This run uses the ASAP7 PDK with modified .lib files. The gates' delay, capacitance and power values were changed, so the results differ from those of the original ASAP7. The other PDK files (.lef, .gds, wire RC) are unchanged.

### src/rtl/fetch_unit.sv
// Instruction-fetch stage: owns PC and IR, runs the ibus req/ack handshake.
// Optional ack watchdog enabled by defining FETCH_TIMEOUT_EN.
//
// state   | meaning
// F_IDLE  | no fetch outstanding
// F_WAIT  | request on the bus, waiting for ack
// F_FULL  | fetched word parked in the buffer, waiting for load_ir
// F_DRAIN | request flushed by a PC update; swallow the ack
module fetch_unit #(
    parameter int              XLEN           = 32,
    parameter logic [XLEN-1:0] RESET_PC       = '0,
    parameter logic [31:0]     NOP_INSN       = 32'h0000_0013,
    parameter int              TIMEOUT_CYCLES = 16
) (
    input  logic            clk,
    input  logic            rst,
    input  logic            en_iaddr,
    input  logic            load_ir,
    input  logic            enable_pc_counter,
    input  logic            pc_load,
    input  logic [XLEN-1:0] pc_target,
    output logic [XLEN-1:0] ibus_addr,
    output logic            ibus_req,
    input  logic [31:0]     ibus_rdata,
    input  logic            ibus_ack,
    output logic [31:0]     ir,
    output logic [6:0]      opcode,
    output logic [XLEN-1:0] pc,
    output logic [XLEN-1:0] next_pc,
    output logic            stall,
    output logic            misaligned,
    output logic            fetch_err
);

    typedef enum logic [1:0] {F_IDLE, F_WAIT, F_FULL, F_DRAIN} state_t;

    state_t          state, state_nxt;
    logic [XLEN-1:0] req_addr, req_addr_nxt;
    logic [XLEN-1:0] pc_nxt;
    logic [31:0]     ir_nxt;
    logic [31:0]     fetch_buf, fetch_buf_nxt;
    logic            misaligned_nxt;
    logic            stall_raw;
    logic            wd_expire;

`ifdef FETCH_TIMEOUT_EN
    localparam int WD_W = $clog2(TIMEOUT_CYCLES + 1);

    logic [WD_W-1:0] watchdog, watchdog_nxt;
    logic            waiting;

    assign waiting      = (state == F_WAIT || state == F_DRAIN) && !ibus_ack;
    assign wd_expire    = waiting && (watchdog == WD_W'(TIMEOUT_CYCLES - 1));
    assign watchdog_nxt = (waiting && !wd_expire) ? watchdog + WD_W'(1) : '0;

    always_ff @(posedge clk) begin
        if (!rst) begin
            watchdog  <= '0;
            fetch_err <= 1'b0;
        end else begin
            watchdog  <= watchdog_nxt;
            fetch_err <= fetch_err | wd_expire;
        end
    end

    // After a bus timeout the core runs the NOP in IR rather than hanging.
    assign stall = stall_raw & ~fetch_err;
`else
    assign wd_expire = 1'b0;
    assign fetch_err = 1'b0;
    assign stall     = stall_raw;
`endif

    assign ibus_addr = req_addr;
    assign ibus_req  = (state == F_WAIT) || (state == F_DRAIN);
    assign stall_raw = load_ir && !((state == F_FULL) || (state == F_WAIT && ibus_ack));
    assign opcode    = ir[6:0];
    assign next_pc   = pc + XLEN'(4);

    always_comb begin
        pc_nxt         = pc;
        misaligned_nxt = misaligned;
        if (enable_pc_counter) begin
            pc_nxt = pc_load ? {pc_target[XLEN-1:2], 2'b00} : next_pc;
            if (pc_load && (pc_target[1:0] != 2'b00))
                misaligned_nxt = 1'b1;
        end
    end

    always_comb begin
        state_nxt     = state;
        req_addr_nxt  = req_addr;
        ir_nxt        = ir;
        fetch_buf_nxt = fetch_buf;
        case (state)
            F_IDLE: begin
                if (en_iaddr) begin
                    state_nxt    = F_WAIT;
                    req_addr_nxt = pc;
                end
            end
            F_WAIT: begin
                // A completing load wins over a same-cycle flush.
                if (ibus_ack) begin
                    if (load_ir) begin
                        ir_nxt    = ibus_rdata;
                        state_nxt = F_IDLE;
                    end else if (enable_pc_counter) begin
                        state_nxt = F_IDLE;
                    end else begin
                        fetch_buf_nxt = ibus_rdata;
                        state_nxt     = F_FULL;
                    end
                end else if (enable_pc_counter) begin
                    state_nxt = F_DRAIN;
                end
            end
            F_FULL: begin
                if (load_ir) begin
                    ir_nxt    = fetch_buf;
                    state_nxt = F_IDLE;
                end else if (enable_pc_counter) begin
                    state_nxt = F_IDLE;
                end
            end
            F_DRAIN: begin
                if (ibus_ack)
                    state_nxt = F_IDLE;
            end
            default: state_nxt = F_IDLE;
        endcase
        if (wd_expire) begin
            state_nxt = F_IDLE;
            ir_nxt    = NOP_INSN;
        end
    end

    always_ff @(posedge clk) begin
        if (!rst) begin
            state      <= F_IDLE;
            pc         <= RESET_PC;
            ir         <= NOP_INSN;
            req_addr   <= RESET_PC;
            fetch_buf  <= '0;
            misaligned <= 1'b0;
        end else begin
            state      <= state_nxt;
            pc         <= pc_nxt;
            ir         <= ir_nxt;
            req_addr   <= req_addr_nxt;
            fetch_buf  <= fetch_buf_nxt;
            misaligned <= misaligned_nxt;
        end
    end

endmodule

### config.mk
export PLATFORM = asap7
export DESIGN_NAME = fetch_unit
export DESIGN_NICKNAME = d
export VERILOG_FILES = /design/src/rtl/fetch_unit.sv
export SDC_FILE = /design/constraint.sdc
export NUM_CORES = 1
export LEC_CHECK = 0
export BUFFER_PORTS_ARGS = -buffer_cell BUFx2_ASAP7_75t_R
export CORE_MARGIN = 0.5
export CORE_UTILIZATION = 30
export CORNER = WC
export DETAILED_ROUTE_END_ITERATION = 12
export PLACE_DENSITY_LB_ADDON = 0.2
export SYNTH_ARGS = -nofsm -noshare
export SYNTH_HDL_FRONTEND = slang
export SYNTH_SLANG_ARGS = --single-unit
export WC_NLDM_LIB_FILES = /design/modified/asap7sc7p5t_AO_RVT_SS_nldm_211120.lib /design/modified/asap7sc7p5t_INVBUF_RVT_SS_nldm_220122.lib /design/modified/asap7sc7p5t_OA_RVT_SS_nldm_211120.lib /design/modified/asap7sc7p5t_SIMPLE_RVT_SS_nldm_211120.lib /design/modified/asap7sc7p5t_SEQ_RVT_SS_nldm_220123.lib
### constraint.sdc
# times in ps, capacitances in fF
create_clock -name clk -period 415 [get_ports clk]
set_clock_uncertainty 5 [all_clocks]
set_input_delay 83 -clock clk [delete_from_list [all_inputs] [get_ports clk]]
set_output_delay 83 -clock clk [all_outputs]
set_load 0.5 [all_outputs]
### asap7_excerpts/config.mk
# Excerpt of asap7/config.mk
# A value set with ?= is a default, which the design's own settings replace.
export DONT_USE_CELLS          = *x1p*_ASAP7* *xp*_ASAP7*
export DONT_USE_CELLS          += SDF* ICG*
export IO_PLACER_H             ?= M4
export IO_PLACER_V             ?= M5
export MIN_ROUTING_LAYER       ?= M2
export MIN_CLK_ROUTING_LAYER   ?= M4
export MAX_ROUTING_LAYER       ?= M7
### asap7_excerpts/tech.lef
# Excerpt of asap7/lef/asap7_tech_1x_201209.lef
LAYER M2
  TYPE ROUTING ;
  DIRECTION HORIZONTAL ;
  WIDTH 0.018 ;
  PITCH 0.045 0.036 ;
END M2
LAYER M3
  TYPE ROUTING ;
  DIRECTION VERTICAL ;
  PITCH 0.036 ;
  WIDTH 0.018 ;
END M3
LAYER M4
  TYPE ROUTING ;
  DIRECTION HORIZONTAL ;
  PITCH 0.048 ;
  WIDTH 0.024 ;
END M4
LAYER M5
  TYPE ROUTING ;
  DIRECTION VERTICAL ;
  PITCH 0.048 ;
  WIDTH 0.024 ;
END M5
LAYER M6
  TYPE ROUTING ;
  DIRECTION HORIZONTAL ;
  PITCH 0.064 ;
  WIDTH 0.032 ;
END M6
LAYER M7
  TYPE ROUTING ;
  DIRECTION VERTICAL ;
  PITCH 0.064 ;
  WIDTH 0.032 ;
  TYPE ROUTING ;
  DIRECTION VERTICAL ;
END M7
# Excerpt of asap7/lef/asap7sc7p5t_28_R_1x_220121a.lef
SITE asap7sc7p5t
  CLASS CORE ;
  SIZE 0.054 BY 0.270 ;
END asap7sc7p5t
### asap7_excerpts/setRC.tcl
# Excerpt of asap7/setRC.tcl
# kohm/um and fF/um, for estimates until the routed wires are extracted.
set_layer_rc -layer M2 -resistance 4.62311E-02 -capacitance 1.84542E-01
set_layer_rc -layer M3 -resistance 3.63251E-02 -capacitance 1.53955E-01
set_layer_rc -layer M4 -resistance 2.03083E-02 -capacitance 1.89434E-01
set_layer_rc -layer M5 -resistance 1.93005E-02 -capacitance 1.71593E-01
set_layer_rc -layer M6 -resistance 1.18619E-02 -capacitance 1.76146E-01
set_layer_rc -layer M7 -resistance 1.25311E-02 -capacitance 1.47030E-01
set_wire_rc -signal -resistance 3.23151E-02 -capacitance 1.73323E-01
set_wire_rc -clock -resistance 5.13971E-02 -capacitance 1.44549E-01
### asap7_excerpts/modified/cells.lib
/* modified .lib (not the original values) */
/* Excerpt of the modified library that the flow read. It holds, for a selection of cell families,
   the type with the most instances after synthesis (run 1). Some cells of the worst setup path
   after synthesis (run 1) are included. Delay tables are given for some arcs of that path, cut to
   the rows and columns near its slews and loads. Of an arc's conditions, only those that set its
   delay on the path are kept. The other tables are samples, cut to their first index points. Units
   and nominal conditions, the same in each file, are given once. Everything else is left out. */
/* /design/modified/asap7sc7p5t_AO_RVT_SS_nldm_211120.lib (modified) */
library (asap7sc7p5t_AO_RVT_SS_nldm_211120) {
  delay_model : table_lookup;
  capacitive_load_unit (1,ff);
  leakage_power_unit : "1pW";
  time_unit : "1ps";
  voltage_unit : "1V";
  nom_voltage : 0.63;
  lu_table_template (delay_template_7x7_x1) {
    variable_1 : input_net_transition;
    variable_2 : total_output_net_capacitance;
  }
  cell (AO21x1_ASAP7_75t_R) {
    area : 0.08748;
    leakage_power () {
      value : 2505.04;
    }
    pin (Y) {
      direction : output;
      function : "(A1 * A2) + (B)";
      timing () {
        related_pin : "A1";
        timing_sense : positive_unate;
        timing_type : combinational;
        cell_rise (delay_template_7x7_x1) {
          index_1 ("5, 10");
          index_2 ("0.72, 1.44");
          values ( \
            "15.9448, 19.3377", \
            "16.7607, 20.1557" \
          );
        }
      }
    }
    pin (A1) {
      direction : input;
      capacitance : 0.591682;
    }
    pin (A2) {
      direction : input;
      capacitance : 0.60749;
    }
    pin (B) {
      direction : input;
      capacitance : 0.608512;
    }
  }
}
/* /design/modified/asap7sc7p5t_INVBUF_RVT_SS_nldm_220122.lib (modified) */
library (asap7sc7p5t_INVBUF_RVT_SS_nldm_211120) {
  lu_table_template (delay_template_7x7_x1) {
    variable_1 : input_net_transition;
    variable_2 : total_output_net_capacitance;
  }
  power_lut_template (power_template_7x7_x1) {
    variable_1 : input_transition_time;
    variable_2 : total_output_net_capacitance;
  }
  cell (BUFx2_ASAP7_75t_R) {
    area : 0.0729;
    leakage_power () {
      value : 1621.87;
    }
    pin (Y) {
      direction : output;
      function : "A";
      internal_power () {
        related_pin : "A";
        rise_power (power_template_7x7_x1) {
          index_1 ("5, 10");
          index_2 ("1.44, 2.88, 5.76");
          values ( \
            "0.0944845, 0.098788, 0.102156", \
            "0.0931783, 0.0973376, 0.100741" \
          );
        }
      }
    }
    pin (A) {
      direction : input;
      capacitance : 0.48624;
    }
  }
  cell (BUFx3_ASAP7_75t_R) {
    area : 0.08748;
    pin (Y) {
      direction : output;
      function : "A";
      timing () {
        related_pin : "A";
        timing_sense : positive_unate;
        timing_type : combinational;
        cell_rise (delay_template_7x7_x1) {
          index_1 ("10, 20, 40, 80");
          index_2 ("5.76, 11.52, 23.04");
          values ( \
            "29.4476, 40.4557, 62.0391", \
            "32.6876, 43.6918, 65.2777", \
            "38.5326, 49.529, 71.1439", \
            "47.2619, 58.3424, 79.8802" \
          );
        }
      }
    }
    pin (A) {
      direction : input;
      capacitance : 0.564199;
    }
  }
  cell (INVx1_ASAP7_75t_R) {
    area : 0.04374;
    leakage_power () {
      value : 735.444;
    }
    pin (Y) {
      direction : output;
      function : "!A";
      timing () {
        related_pin : "A";
        timing_sense : negative_unate;
        timing_type : combinational;
        cell_rise (delay_template_7x7_x1) {
          index_1 ("5, 10, 20");
          index_2 ("0.72, 1.44");
          values ( \
            "7.45202, 10.9675", \
            "8.77913, 12.3188", \
            "11.4075, 15.0216" \
          );
        }
      }
    }
    pin (A) {
      direction : input;
      capacitance : 0.491951;
    }
  }
}
/* /design/modified/asap7sc7p5t_OA_RVT_SS_nldm_211120.lib (modified) */
library (asap7sc7p5t_OA_RVT_SS_nldm_211120) {
  lu_table_template (delay_template_7x7_x1) {
    variable_1 : input_net_transition;
    variable_2 : total_output_net_capacitance;
  }
  power_lut_template (power_template_7x7_x1) {
    variable_1 : input_transition_time;
    variable_2 : total_output_net_capacitance;
  }
  cell (OA211x2_ASAP7_75t_R) {
    area : 0.11664;
    leakage_power () {
      value : 3479.32;
    }
    pin (Y) {
      direction : output;
      function : "(A1 * B * C) + (A2 * B * C)";
      timing () {
        related_pin : "A1";
        timing_sense : positive_unate;
        timing_type : combinational;
        cell_rise (delay_template_7x7_x1) {
          index_1 ("5, 10, 20");
          index_2 ("1.44, 2.88");
          values ( \
            "33.6722, 39.479", \
            "34.907, 40.6996", \
            "37.5426, 43.3521" \
          );
        }
      }
      internal_power () {
        related_pin : "C";
        when : "(!A1 * A2 * B)";
        rise_power (power_template_7x7_x1) {
          index_1 ("5, 10, 20");
          index_2 ("1.44, 2.88, 5.76");
          values ( \
            "0.0894065, 0.0917495, 0.0950807", \
            "0.0889861, 0.0913359, 0.0946982", \
            "0.0882458, 0.0907823, 0.0940974" \
          );
        }
      }
    }
    pin (A1) {
      direction : input;
      capacitance : 0.411791;
    }
    pin (A2) {
      direction : input;
      capacitance : 0.438077;
    }
    pin (B) {
      direction : input;
      capacitance : 0.332097;
    }
    pin (C) {
      direction : input;
      capacitance : 0.341392;
    }
  }
}
/* /design/modified/asap7sc7p5t_SIMPLE_RVT_SS_nldm_211120.lib (modified) */
library (asap7sc7p5t_SIMPLE_RVT_SS_nldm_211120) {
  lu_table_template (delay_template_7x7_x1) {
    variable_1 : input_net_transition;
    variable_2 : total_output_net_capacitance;
  }
  cell (AND2x2_ASAP7_75t_R) {
    area : 0.08748;
    leakage_power () {
      value : 2055.2;
    }
    pin (Y) {
      direction : output;
      function : "(A * B)";
      timing () {
        related_pin : "B";
        timing_sense : positive_unate;
        timing_type : combinational;
        cell_rise (delay_template_7x7_x1) {
          index_1 ("10, 20, 40");
          index_2 ("1.44, 2.88");
          values ( \
            "20.4531, 24.3738", \
            "22.6751, 26.5849", \
            "27.0166, 30.9106" \
          );
        }
      }
    }
    pin (A) {
      direction : input;
      capacitance : 0.554895;
    }
    pin (B) {
      direction : input;
      capacitance : 0.608081;
    }
  }
  cell (NAND2x1_ASAP7_75t_R) {
    area : 0.08748;
    leakage_power () {
      value : 1458.46;
    }
    pin (Y) {
      direction : output;
      function : "(!A) + (!B)";
      timing () {
        related_pin : "A";
        timing_sense : negative_unate;
        timing_type : combinational;
        cell_rise (delay_template_7x7_x1) {
          index_1 ("5, 10, 20");
          index_2 ("0.72, 1.44");
          values ( \
            "8.00099, 10.538", \
            "8.87983, 11.4386", \
            "10.7708, 13.314" \
          );
        }
      }
    }
    pin (A) {
      direction : input;
      capacitance : 0.758417;
    }
    pin (B) {
      direction : input;
      capacitance : 0.758044;
    }
  }
  cell (NOR2x1_ASAP7_75t_R) {
    area : 0.08748;
    leakage_power () {
      value : 1203.75;
    }
    pin (Y) {
      direction : output;
      function : "(!A * !B)";
    }
    pin (A) {
      direction : input;
      capacitance : 0.930803;
    }
    pin (B) {
      direction : input;
      capacitance : 0.946097;
    }
  }
  cell (NOR3x2_ASAP7_75t_R) {
    area : 0.2916;
    pin (Y) {
      direction : output;
      function : "(!A * !B * !C)";
      timing () {
        related_pin : "A";
        timing_sense : negative_unate;
        timing_type : combinational;
        cell_rise (delay_template_7x7_x1) {
          index_1 ("20, 40");
          index_2 ("1.44, 2.88, 5.76");
          values ( \
            "12.007, 15.2255, 21.62", \
            "14.4802, 18.5623, 25.283" \
          );
        }
      }
    }
    pin (A) {
      direction : input;
      capacitance : 2.47841;
    }
    pin (B) {
      direction : input;
      capacitance : 2.41242;
    }
    pin (C) {
      direction : input;
      capacitance : 2.21781;
    }
  }
  cell (OR3x1_ASAP7_75t_R) {
    area : 0.08748;
    leakage_power () {
      value : 925.34;
    }
    pin (Y) {
      direction : output;
      function : "(A) + (B) + (C)";
    }
    pin (A) {
      direction : input;
      capacitance : 0.565654;
    }
    pin (B) {
      direction : input;
      capacitance : 0.52623;
    }
    pin (C) {
      direction : input;
      capacitance : 0.526767;
    }
  }
  cell (OR3x2_ASAP7_75t_R) {
    area : 0.10206;
    pin (Y) {
      direction : output;
      function : "(A) + (B) + (C)";
      timing () {
        related_pin : "B";
        timing_sense : positive_unate;
        timing_type : combinational;
        cell_fall (delay_template_7x7_x1) {
          index_1 ("20, 40");
          index_2 ("2.88, 5.76, 11.52");
          values ( \
            "46.4524, 53.9658, 66.3525", \
            "49.5862, 57.1031, 69.4675" \
          );
        }
      }
    }
    pin (A) {
      direction : input;
      capacitance : 0.566232;
    }
    pin (B) {
      direction : input;
      capacitance : 0.524023;
    }
    pin (C) {
      direction : input;
      capacitance : 0.554445;
    }
  }
  cell (TIELOx1_ASAP7_75t_R) {
    area : 0.04374;
    leakage_power () {
      value : 2.28809;
    }
    pin (L) {
      direction : output;
      function : "0";
    }
  }
  cell (XNOR2x2_ASAP7_75t_R) {
    area : 0.16038;
    leakage_power () {
      value : 3575.16;
    }
    pin (Y) {
      direction : output;
      function : "(A * B) + (!A * !B)";
      timing () {
        related_pin : "B";
        timing_sense : negative_unate;
        timing_type : combinational;
        when : "!A";
        cell_fall (delay_template_7x7_x1) {
          index_1 ("5, 10, 20");
          index_2 ("1.44, 2.88");
          values ( \
            "41.5593, 46.1012", \
            "42.8748, 47.4184", \
            "45.3207, 49.8551" \
          );
        }
      }
    }
    pin (A) {
      direction : input;
      capacitance : 1.08263;
    }
    pin (B) {
      direction : input;
      capacitance : 1.03055;
    }
  }
}
/* /design/modified/asap7sc7p5t_SEQ_RVT_SS_nldm_220123.lib (modified) */
library (asap7sc7p5t_SEQ_RVT_SS_nldm_220123) {
  lu_table_template (delay_template_7x7) {
    variable_1 : input_net_transition;
    variable_2 : total_output_net_capacitance;
  }
  power_lut_template (passive_power_template_7x1) {
    variable_1 : input_transition_time;
  }
  cell (DFFHQNx1_ASAP7_75t_R) {
    area : 0.2916;
    leakage_power () {
      value : 3526.03;
    }
    pin (QN) {
      direction : output;
      function : "IQN";
      timing () {
        related_pin : "CLK";
        timing_sense : non_unate;
        timing_type : rising_edge;
        cell_fall (delay_template_7x7) {
          index_1 ("5, 10");
          index_2 ("0.72, 1.44");
          values ( \
            "66.1856, 74.1614", \
            "67.926, 75.8977" \
          );
        }
      }
    }
    pin (CLK) {
      direction : input;
      capacitance : 0.486835;
      internal_power () {
        when : "(!D * !QN)";
        fall_power (passive_power_template_7x1) {
          index_1 ("5, 10");
          values ( \
            "0.379094, 0.377327" \
          );
        }
      }
    }
    pin (D) {
      direction : input;
      capacitance : 0.571951;
    }
    ff (IQN,IQNN) {
      clocked_on : "CLK";
      next_state : "!D";
    }
  }
}
# results with the modified .lib
==> Cells and area after synthesis (run 1), for the excerpt's cell types <==
{ "synth_cell_usage": {"columns": ["lib_cell", "count", "area_um2"], "rows": [
  ["BUFx2", 143, 10.425],
  ["DFFHQNx1", 127, 37.033],
  ["OA211x2", 106, 12.364],
  ["NAND2x1", 103, 9.010],
  ["INVx1", 103, 4.505],
  ["AO21x1", 35, 3.062],
  ["OR3x1", 21, 1.837],
  ["AND2x2", 17, 1.487],
  ["XNOR2x2", 14, 2.245],
  ["NOR2x1", 12, 1.050],
  ["BUFx3", 5, 0.437],
  ["NOR3x2", 1, 0.292],
  ["OR3x2", 1, 0.102],
  ["TIELOx1", 1, 0.044],
  ["other types (24)", 145, 19.406],
  ["all cells", 834, 103.299]
]} }

==> Slew, load and delay along the worst setup path after synthesis (run 1) <==
No wires, ideal clock.
{ "synth_launch": {"path_type": "reg2out", "launch_clk_at_ps": 0.0} }
{ "synth_arcs": {"columns": ["lib_cell", "arc", "edge_in_out", "in_slew_ps", "fanout", "output_load_fF", "arc_delay_ps"], "rows": [
  ["DFFHQNx1", "CLK->QN", "rise->fall", 0.0, 2, 1.06, 68.3],
  ["BUFx3", "A->Y", "fall->fall", 33.7, 7, 5.46, 37.7],
  ["OR5x2", "A->Y", "fall->fall", 22.4, 5, 3.66, 65.9],
  ["OR3x2", "B->Y", "fall->fall", 33.7, 6, 5.72, 56.0],
  ["NOR3x2", "A->Y", "fall->rise", 33.2, 5, 2.82, 17.3],
  ["BUFx3", "A->Y", "rise->rise", 24.4, 10, 7.57, 37.4],
  ["AND2x2", "B->Y", "rise->rise", 36.4, 2, 1.93, 27.6],
  ["XNOR2x2", "B->Y", "rise->fall", 15.4, 1, 0.50, 41.2]
]} }
{ "synth_path_end": {"t_arrival_ps": 351.4, "required_time_ps": 327.0, "path_slack_ps": -24.4} }

# results with the modified .lib
==> summary.md, run 1 <==
| Metric | Value |
|---|---|
| Place WS | -6.080 ps |
| Worst-path clk slew | ~21 ps |
| Total global routing overflow | 0 |
| Reg-to-reg slack, setup | -22 ps |
| Final core occ | 0.3766 |
| Pint | around 0.00043 W |
| Total CTS buffers | 17 |
| Routed wire length per instance | between 2 and 2.5 µm |
| CP startpoint kind | flip-flop |
| Standard-cell row count | approximately 70 |
| Total chip power | ~0.00064 W |
| RR Endpoint | pc[27]$_SDFFE_PN0P_ |
| Bufs on Longest Clock Path | 2 |
| Sequential-to-total area share from yosys stat | 0.3585 |
| Die W | about 20 µm |
| H-tree depth | 4 |
| Post-route DRC | 0 |
| Share of cells above drive strength 1 | 0.5078 |
| First-pass GRT wire length | between 3 and 4 mm |
| Flop pwr share | 0.425 |
| DP HPWL | roughly 1.8 mm |
| Pwr/cell area | around 5000 nW/µm² |
| R2r startpoint | pc[5]$_SDFFE_PN0P_ |
| Clock power frac | 0.372 |
| Initial DRC Count | between 150 and 200 |
| Worst-skew pair later-pin latency | 108 ps |
| Number of global-route vias before repair | 7,380 |
| Tightest Pin Transition | 191.6 ps |
| Fmax | around 1.9 GHz |
| Area of placed instances | around 120 µm² |
| Antenna-violating nets left | 0 |
| Vias/cell | a little under 7 |
| Post-synthesis instance area | about 100 µm² |
| WL final | between 2 and 3 mm |
| Crit path from | pc[5]$_SDFFE_PN0P_ |
| RSZ-0062 raised after global routing | true |
| Critical path data arrival time | 438 ps |
| Clock Sink Count | ~130 |
| Count of final setup violators | 31 |
| MaxCap Viol Count | 0 |
| Tmin final | around 530 ps |
| Status | complete, but fails checks |
| Starting Density | 0.3047 |
| Critical Path RT | roughly 330 ps |
| Failing checks | setup timing |
| Critical Path Sink | next_pc[20] |
| Core Region | roughly 340 µm² |
| Worst VDD drop | roughly 1.8 mV |
| Ys Warns | 1 |
| Crit end category | output port |
| Pleak | around 2000 nW |
| Ant diodes | 0 |
| Layout Nets | 1,082 |
| Vias after detailed routing | around 8,000 |
| Portion of total power attributed to combinational logic | 0.203 |
| Tcrit/Tclk final | 1.267 |
| GRT Overall Usage | 0.08308 |
| DIE AREA | approximately 380 µm² |
| Post-route cell area | roughly 130 µm² |
| Switching Share | 0.3355 |
| P&R area growth vs syn | 23.61% |
| Largest net degree at the start of global routing | 58 |
| Register Area | between 30 and 40 µm² |
| Port Buf Inserts | around 200 |
| Fillers | around 1,700 |
| Multi-input gate area | about 51 µm² |
| Psw | 0.0002159 W |
| Clk root buf | BUFx4 |
| Number of detailed-routing iterations run before antenna repair | 4 |
| Yosys cell types | 38 |
| R2R cell count | 10 |
| Critical path class | reg2out |
| Critical Path Fanout Max | 6 |
| Min-delay worst type | in2reg |
| Max transition margin | 0.4012 |
| Hold Violations, Final | 0 |
| Syn avg cell area | 0.1239 µm² |
| Ports | 210 |
| Post-route setup slack | -110.6 ps |
| Max Slew Vio Count | 0 |
| Cells after Synth | between 800 and 900 |
| Die Y | 19.56 µm |
| CTS tree | built |
| Flops & latches, synth | 127 |
| Placer Congestion | 0.5365 |
| HP Start | pc_target[13] |
-- flip-flops by register name (all words and copies together), names as in the netlist --
name and count:
fetch_buf 32, ir 32, ibus_addr 30, pc 30
state 2, misaligned 1
-- power by group through the flow --
stage | sequential (W) | clock [W] | combinational [W]
2_1_floorplan | 0.000281 | 0 | 0.0000897
3_3_place_gp | 0.000281 | 0 | 0.000125
3_5_place_dp | 0.000281 | 0 | 0.000125
4_1_cts | 0.000273 | 0.000243 | 0.000130
5_1_grt | 0.000274 | 0.000255 | 0.000140
6_report | 0.000273 | 0.000240 | 0.000131
-- per-layer routing --
layer / global-route usage / wire length [µm]
M5: 0.03113 / 118
M3: 0.1515 / 1197
M2: 0.1948 / 1090
M6: 0 / 0
M7: 0 / 0
M4: 0.03177 / 222
-- worst max-delay path: stages, from the launching register on --
cell,delay [ps]
DFFHQNx1,78
OR5x2,68
OR3x2,50
BUFx6f,29
OR4x1,50
XNOR2x1,30
BUFx3,24
-- area by class of cell --
cell class              instances  share of cell area
flip-flops and latches        127              0.2900
well taps                     136             0.03106
repair buffers                304              0.1995
tie cells                       7            0.002398
multi-input cells             450              0.3971
clock buffers                  18             0.02695
inverters                     104             0.03620
clock inverters                14             0.01678
-- through the flow --
step / cells / hold slack [ps] / setup TNS [ps]
6_report: 1160 / 7.247 / -2316
5_1_grt: 1160 / 0.1424 / -2877
4_1_cts: 1141 / 0.9150 / -2466
3_5_place_dp: 1093 / 67.78 / -15.23
3_3_place_gp: 1093 / 68.44 / -6.517
2_1_floorplan: 840 / 66.13 / -49.05
-- how the worst min path moves through the flow --
stage               slack (ps)                  end  cells past startpoint
finish                       7  pc[13]$_SDFFE_PN0P_                      4
global route               0.1  pc[13]$_SDFFE_PN0P_                      4
CTS                        0.9  pc[18]$_SDFFE_PN0P_                      4
detailed placement          68  ir[25]$_SDFFE_PN0P_                      1
global placement            68  ir[18]$_SDFFE_PN0P_                      1
floorplan                   66  ir[10]$_SDFFE_PN0P_                      1
-- cells in the final DEF, fill, tap and decap left out, types with 4 or more instances in the layout --
| cell type | count |
|---|---|
| XNOR2x2 | 14 |
| NAND2x1 | 102 |
| BUFx6f | 18 |
| TIELOx1 | 7 |
| OA31x2 | 7 |
| NOR2x1 | 12 |
| OR4x1 | 13 |
| AOI211x1 | 32 |
| AND2x2 | 15 |
| AO22x1 | 7 |
| OR3x1 | 21 |
| AOI21x1 | 12 |
| BUFx2 | 194 |
| BUFx3 | 87 |
| OAI21x1 | 8 |
| INVx1 | 100 |
| BUFx10 | 16 |
| OA211x2 | 106 |
| INVx4 | 4 |
| INVx3 | 4 |
| AND3x1 | 11 |
| INVx2 | 4 |
| AND4x1 | 6 |
| OA21x2 | 22 |
| AO21x1 | 35 |
| DFFHQNx1 | 127 |
-- timing repair --
action,4_1_cts,5_1_grt
pin swaps,24,18
hold buffers,3,2
setup buffers,11,20
cloned,2,0
gates resized for setup,30,8
endpoints found under the hold margin,3,2
setup endpoints to repair,28,34
-- cells by family (layout without fill, tap and decap cells) --
family / count (synthesis) / in the layout / synth area share
AO/OA/AOI/OAI: 238 / 238 / 0.2858
flip-flops: 127 / 127 / 0.3585
buffers and inverters: 256 / 440 / 0.1550
AND/OR/NAND/NOR: 195 / 195 / 0.1736
XOR/XNOR: 17 / 17 / 0.02668
other: 1 / 7 / 0.0004234
-- Yosys cell counts (all sizes together) --
master  count  share of area
BUF       152           0.11
DFFHQN    127           0.36
OA211     106           0.12
INV       104          0.044
NAND2     103          0.087
AO21       35          0.030
AOI211     32          0.054
OA21       22          0.022
OR3        22          0.019
AND2       17          0.014
XNOR2      16          0.025
OR4        13          0.013
AND3       12          0.010
AOI21      12          0.014
NOR2       12          0.010
OAI21       8         0.0090
AO22        7         0.0089
OA31        7          0.015
AND4        6         0.0059
NOR3        4         0.0075
AND5        3         0.0034
AO221       2         0.0030
AO32        2         0.0023
AOI221      2         0.0040
OA22        2         0.0028
OR2         2         0.0020
AO31        1         0.0023
OR5         1         0.0013
TIELO       1        0.00042
XOR2        1         0.0016
Note: power is estimated with default switching activity, not from simulation.
==> run 2, diff against run 1 <==
--- a/config.mk
+++ b/config.mk
@@ -9,6 +9,7 @@
 export CORE_MARGIN = 0.5
 export CORE_UTILIZATION = 30
 export CORNER = WC
+export CTS_BUF_LIST = BUFx2_ASAP7_75t_R BUFx4_ASAP7_75t_R BUFx8_ASAP7_75t_R
 export DETAILED_ROUTE_END_ITERATION = 12
 export PLACE_DENSITY_LB_ADDON = 0.2
 export SYNTH_ARGS = -nofsm -noshare
# results with the modified .lib
==> run 2 against run 1 <==
  * The run still ends with setup timing unresolved
  * Sequential cell count is the same
  * Global-route usage shrank 0.21 points
  * Count of clock-buffer cells in the layout stayed put
  * Worst setup slack gained 6.5 ps
  * Clock power down 10%
  * Non-clock buffer count down 2
  * First-iteration DRC count rose by 6.7%
  * Critical endpoint unchanged
  * Largest cell class unchanged
  * Largest power group unchanged
==> summary.md, run 2 (synthesis gave the netlist of run 1 again) <==
| Metric | Value |
|---|---|
| Post-route DRC | 0 |
| M2 wire length | 1.092 mm |
| Ports | between 200 and 250 |
| Share of cells above drive strength 1 | 0.5078 |
| CP cell instances | OR5x2 -> OR3x2 -> BUFx6f -> OR4x1 -> XNOR2x1 -> BUFx3 |
| Most common cell after layout, fill and taps aside | BUFx2 |
| Layout Nets | ~1,100 |
| Clock Sink Count | about 130 |
| Count of final setup violators | 31 |
| Bufs on Longest Clock Path | 2 |
| Post-route setup slack | -104.2 ps |
| Tmin final | between 500 and 600 ps |
| Finished Layout Cells | between 1,000 and 1,500 |
| MaxCap Viol Count | 0 |
| CTS tree | built |
| Max transition margin | 0.4036 |
| Placer Congestion | around 0.54 |
| Failing checks | setup timing |
| Pwr/cell area | between 4000 and 5000 nW/µm² |
| RSZ-0062 raised after global routing | true |
| Vias/cell | 6.842 |
| Hold Violations, Final | 0 |
| DIE AREA | about 380 µm² |
| P&R area growth vs syn | 22.96% |
| Slowest-stage cell, CP | DFFHQNx1 |
| Clk root buf | BUFx4 |
| Die W | between 15 and 20 µm |
| Regs by FF count | fetch_buf: 32 flops, ir: 32 flops |
| Critical Path Fanout Max | 6 |
| First-pass GRT wire length | about 3.9 mm |
| WL final | 2.603 mm |
| Number of global-route vias before repair | 7,288 |
| Critical path class | reg2out |
| Worst-path clk slew | around 24 ps |
| Min-delay worst type | in2reg |
| M4 wire length | 215 µm |
| Standard-cell row count | 68 |
| GRT Overall Usage | 0.08099 |
| Largest net degree at the start of global routing | 67 |
| Starting Density | 0.3047 |
| Placed Cells | 1,093 |
| M3 wire len | roughly 1.2 mm |
| Total global routing overflow | 0 |
| Vias after detailed routing | 7,923 |
| CP max stage delay | roughly 79 ps |
| Crit end category | output port |
| Critical Path RT | around 330 ps |
| Fmax | 1.926 GHz |
| CP startpoint kind | flip-flop |
| Place WS | -6.080 ps |
| Number of detailed-routing iterations run before antenna repair | 4 |
| Commonest cells after routing, fill and taps aside | BUFx2 (191), DFFHQNx1 (127), OA211x2 (106) |
| Routed wire length per instance | 2.248 µm |
| Antenna-violating nets left | 0 |
| Worst-skew pair later-pin latency | between 90 and 100 ps |
| Tightest Pin Transition | between 150 and 200 ps |
| Status | complete, but fails checks |
| Pleak | slightly below 2000 nW |
| Initial DRC Count | 191 |
| DP HPWL | roughly 1.8 mm |
| Max Slew Vio Count | 0 |
| Ant diodes | 0 |
| Worst VDD drop | approximately 1.9 mV |
| Tcrit/Tclk final | 1.251 |
| Port Buf Inserts | between 200 and 250 |
| Die Y | 19.56 µm |
| Core Region | about 340 µm² |
| Total CTS buffers | 17 |
| Critical path data arrival time | about 430 ps |
| H-tree depth | 4 |
[run 2: cell types whose count changed in the layout (fill, tap and decap cells not counted)]
cell,before,now
BUFx10,16,0
INVx2,4,5
BUFx8,2,17
BUFx2,194,191
INVx1,100,99
BUFx3,87,89
[run 2: layout make-up]
cell class,instances,area [µm²]
Fill cell,1712,212.1
Multi-Input combinational cell,450,50.71
Sequential cell,127,37.03
Timing Repair Buffer,302,25.25
Inverter,104,4.636
Tap cell,136,3.966
Clock buffer,18,2.974
Clock inverter,14,2.143
Tie cell,7,0.3062
[run 2: report_power, final]
| group | internal (W) | leakage (nW) | switching [W] |
|---|---|---|---|
| clock network | 0.0000849 | 70.6 | 0.000131 |
| logic | 0.0000577 | 1490 | 0.0000709 |
| registers | 0.000264 | 381 | 0.00000872 |
| total | 0.000406 | 1940 | 0.000210 |
[run 2: final timing paths]
path	end	cells after the start	from	slack [ps]
worst max register to register	pc[27]$_SDFFE_PN0P_	10	pc[5]$_SDFFE_PN0P_	-21
worst min-delay path	pc[18]$_SDFFE_PN0P_	4	pc_target[18]	13
worst min register to register	ir[21]$_SDFFE_PN0P_	1	ir[21]$_SDFFE_PN0P_	68
worst max-delay path	next_pc[20]	6	pc[5]$_SDFFE_PN0P_	-104
[run 2: timing repair]
| action | in CTS | in global routing |
|---|---|---|
| cloned | 0 | 1 |
| endpoints found under the setup margin | 28 | 34 |
| setup buffers | 10 | 22 |
| gates resized for setup | 29 | 11 |
| endpoints found under the hold margin | 0 | 3 |
| hold buffers | 0 | 3 |
| pin swaps | 24 | 20 |
[run 2: layer usage]
| metal | track usage | vias up | part of all wire |
|---|---|---|---|
| M6 | 0 | 0 | 0 |
| M2 | 0.1900 | 4268 | 0.42 |
| M3 | 0.1464 | 428 | 0.45 |
| M5 | 0.03102 | 0 | 0.045 |
| M1 | - | 3087 | - |
| M4 | 0.03177 | 140 | 0.083 |
| M7 | 0 | - | 0 |
[run 2: stage by stage]
step | hold WS [ps] | instance area, µm² | utilization | total power [W] | TNS [ps]
floorplan | 66.13 | 103.6 | - | 0.0003704 | -49.05
finish | 12.95 | 127.0 | 0.3746 | 0.0006184 | -2138
CTS | 0.7646 | 124.5 | 0.3672 | 0.0006195 | -2313
detailed placement | 67.78 | 117.5 | 0.3464 | 0.0004057 | -15.23
global placement | 68.44 | 117.5 | 0.3464 | 0.0004060 | -6.517
global route | 4.009 | 127.0 | 0.3746 | 0.0006428 | -2753
[run 2: worst max-delay path: cells and delay by family (launching register included)]
family                    cells  cell delay, ps
buffers and inverters         2              53
DFF                           1              79
xor gates and xnor gates      1              30
and+or+nand+nor               3             168
==> run 3, diff against run 2 <==
--- a/config.mk
+++ b/config.mk
@@ -12,6 +12,7 @@
 export CTS_BUF_LIST = BUFx2_ASAP7_75t_R BUFx4_ASAP7_75t_R BUFx8_ASAP7_75t_R
 export DETAILED_ROUTE_END_ITERATION = 12
 export PLACE_DENSITY_LB_ADDON = 0.2
+export RECOVER_POWER = 25
 export SYNTH_ARGS = -nofsm -noshare
 export SYNTH_HDL_FRONTEND = slang
 export SYNTH_SLANG_ARGS = --single-unit
# results with the modified .lib
==> run 3 against run 2 <==
  * Cell count is the same
  * Clock power is essentially flat
  * Final area down 0.30%
  * Largest cell class unchanged
  * Via count grew 0.42%
  * Critical endpoint unchanged
  * The flow still finishes with violations (setup timing)
==> summary.md, run 3 (synthesis gave the netlist of run 1 again) <==
| Metric | Value |
|---|---|
| Status | complete, but fails checks |
| Failing checks | setup timing |
| RSZ-0062 raised after global routing | true |
| Core Region | approximately 340 µm² |
| Flop pwr share | 0.441 |
| Post-route DRC | 0 |
| Psw | 0.0002101 W |
| Tcrit/Tclk final | 1.252 |
| Critical path data arrival time | between 400 and 500 ps |
| Critical Path Fanout Max | 6 |
| Vias/cell | ~7 |
| Die Y | 19.56 µm |
| Fmax | about 1.9 GHz |
| Max transition margin | 0.2654 |
| Placed Cells | around 1,100 |
| H-tree depth | 4 |
| Portion of total power attributed to combinational logic | 0.210 |
| Layout Nets | between 1,000 and 1,500 |
| DP HPWL | 1.819 mm |
| Min-delay worst type | in2reg |
| Number of detailed-routing iterations run before antenna repair | 4 |
| CP max stage delay | 79 ps |
| Antenna-violating nets left | 0 |
| WL final | about 2.6 mm |
| GRT Overall Usage | 0.08099 |
| Placer Congestion | 0.5365 |
| Regs by FF count | fetch_buf: 32 flops, ir: 32 flops |
| Global-route M2 utilization | 0.1900 |
| Routed wire length per instance | 2.252 µm |
| Critical Path RT | between 300 and 400 ps |
| First-pass GRT wire length | between 3 and 4 mm |
| Global routing usage on M4 | 0.03177 |
| Total CTS buffers | 17 |
| Slowest-stage cell, CP | DFFHQNx1 |
| Critical path class | reg2out |
| Largest net degree at the start of global routing | 67 |
| Count of final setup violators | 31 |
| Starting Density | 0.3047 |
| DIE AREA | around 380 µm² |
| MaxCap Viol Count | 0 |
| Worst VDD drop | 1.872 mV |
| Most common cell after layout, fill and taps aside | BUFx2 |
| Total global routing overflow | 0 |
| Clock Sink Count | between 100 and 150 |
| Share of cells above drive strength 1 | 0.5068 |
| Finished Layout Cells | around 1,200 |
| Crit end category | output port |
| Worst-skew pair later-pin latency | 100 ps |
| Reg-to-reg slack, setup | -22 ps |
| Sum Neg Setup Slack | -2201 ps |
| Post-route setup slack | -104.5 ps |
| Ports | 210 |
| Clk root buf | BUFx4 |
| Ant diodes | 0 |
| Commonest cells after routing, fill and taps aside | BUFx2 (197), DFFHQNx1 (127), OA211x2 (106) |
| Fillers | approximately 1,700 |
| Max Slew Vio Count | 0 |
| Tightest Pin Transition | around 240 ps |
| Number of global-route vias before repair | about 7,300 |
| P&R area growth vs syn | 22.60% |
| Final core occ | 0.3735 |
| Pint | 0.0004063 W |
| Vias after detailed routing | about 8,000 |
| CP startpoint kind | flip-flop |
| CP cell instances | OR5x2 -> OR3x2 -> BUFx6f -> OR4x1 -> XNOR2x1 -> BUFx3 |
| Pleak | roughly 1900 nW |
| Bufs on Longest Clock Path | 2 |
| Worst-path clk slew | roughly 24 ps |
| Initial DRC Count | around 160 |
| Switching Share | 0.3398 |
| Clock power frac | 0.349 |
| Pwr/cell area | between 4000 and 5000 nW/µm² |
| Grt M3 use | 0.1464 |
| Hold Violations, Final | 0 |
| Die W | roughly 20 µm |
| Standard-cell row count | 68 |
| Port Buf Inserts | 202 |
| GR peak layer | M2 |
| Tmin final | between 500 and 600 ps |
| CTS tree | built |
run 3: cell types whose count changed in the layout (fill, tap and decap cells not counted):
cell,delta
AND5x1,+1
AND5x2,-1
BUFx3,-4
BUFx2,+6
BUFx6f,-2
run 3: final cells by class:
class	instances	area, µm²	area share
Multi-Input combinational cell	450	50.53	0.3990
Clock buffer	18	2.974	0.02349
Tie cell	7	0.3062	0.002418
Sequential cell	127	37.03	0.2924
Timing Repair Buffer	302	25.05	0.1978
Tap cell	136	3.966	0.03131
Clock inverter	14	2.143	0.01692
Inverter	104	4.636	0.03661
run 3: power by group through the flow:
stage / combinational [W] / sequential (W) / clock [W]
floorplan: 0.0000897 / 0.000281 / 0
global placement: 0.000125 / 0.000281 / 0
detailed placement: 0.000125 / 0.000281 / 0
CTS: 0.000128 / 0.000273 / 0.000219
global route: 0.000139 / 0.000274 / 0.000230
finish: 0.000130 / 0.000273 / 0.000216
run 3: through the flow:
stage,cell area [µm²],hold WS (ps),power [W],setup WS (ps)
after floorplan,103.6,66.13,0.0003704,-15.67
final,126.6,12.63,0.0006184,-104.5
after CTS,124.5,0.7646,0.0006195,-109.4
after global routing,126.6,4.009,0.0006427,-124.8
after detailed placement,117.5,67.78,0.0004057,-6.080
after global placement,117.5,68.44,0.0004060,-3.456
run 3: worst paths after layout:
check             depth (start not counted)                  end                start
hold / removal                            4  pc[18]$_SDFFE_PN0P_        pc_target[18]
hold reg to reg                           1  ir[21]$_SDFFE_PN0P_  ir[21]$_SDFFE_PN0P_
setup reg to reg                         10  pc[27]$_SDFFE_PN0P_   pc[5]$_SDFFE_PN0P_
setup / recovery                          6          next_pc[20]   pc[5]$_SDFFE_PN0P_
run 3: critical path, delay by kind of cell, from the launching register on:
| family | cells | cell delay, ps |
|---|---|---|
| buffers and inverters | 2 | 53 |
| xor gates and xnor gates | 1 | 30 |
| DFF | 1 | 79 |
| and+or+nand+nor | 3 | 168 |
run 3: timing repair:
| item | 4_1_cts | 5_1_grt |
|---|---|---|
| hold buffers | 0 | 3 |
| setup buffers | 10 | 22 |
| pin swaps | 24 | 20 |
| hold endpoints to repair | 0 | 3 |
| gates cloned | 0 | 1 |
| endpoints found under the setup margin | 28 | 34 |
| resized for setup | 29 | 11 |
run 3: routing by layer:
metal | vias to the layer above | part of all wire | wire [µm]
M1 | 3087 | - | -
M2 | 4286 | 0.42 | 1096
M3 | 441 | 0.45 | 1183
M4 | 142 | 0.081 | 210
M5 | 0 | 0.045 | 117
M6 | 0 | 0 | 0
M7 | - | 0 | 0
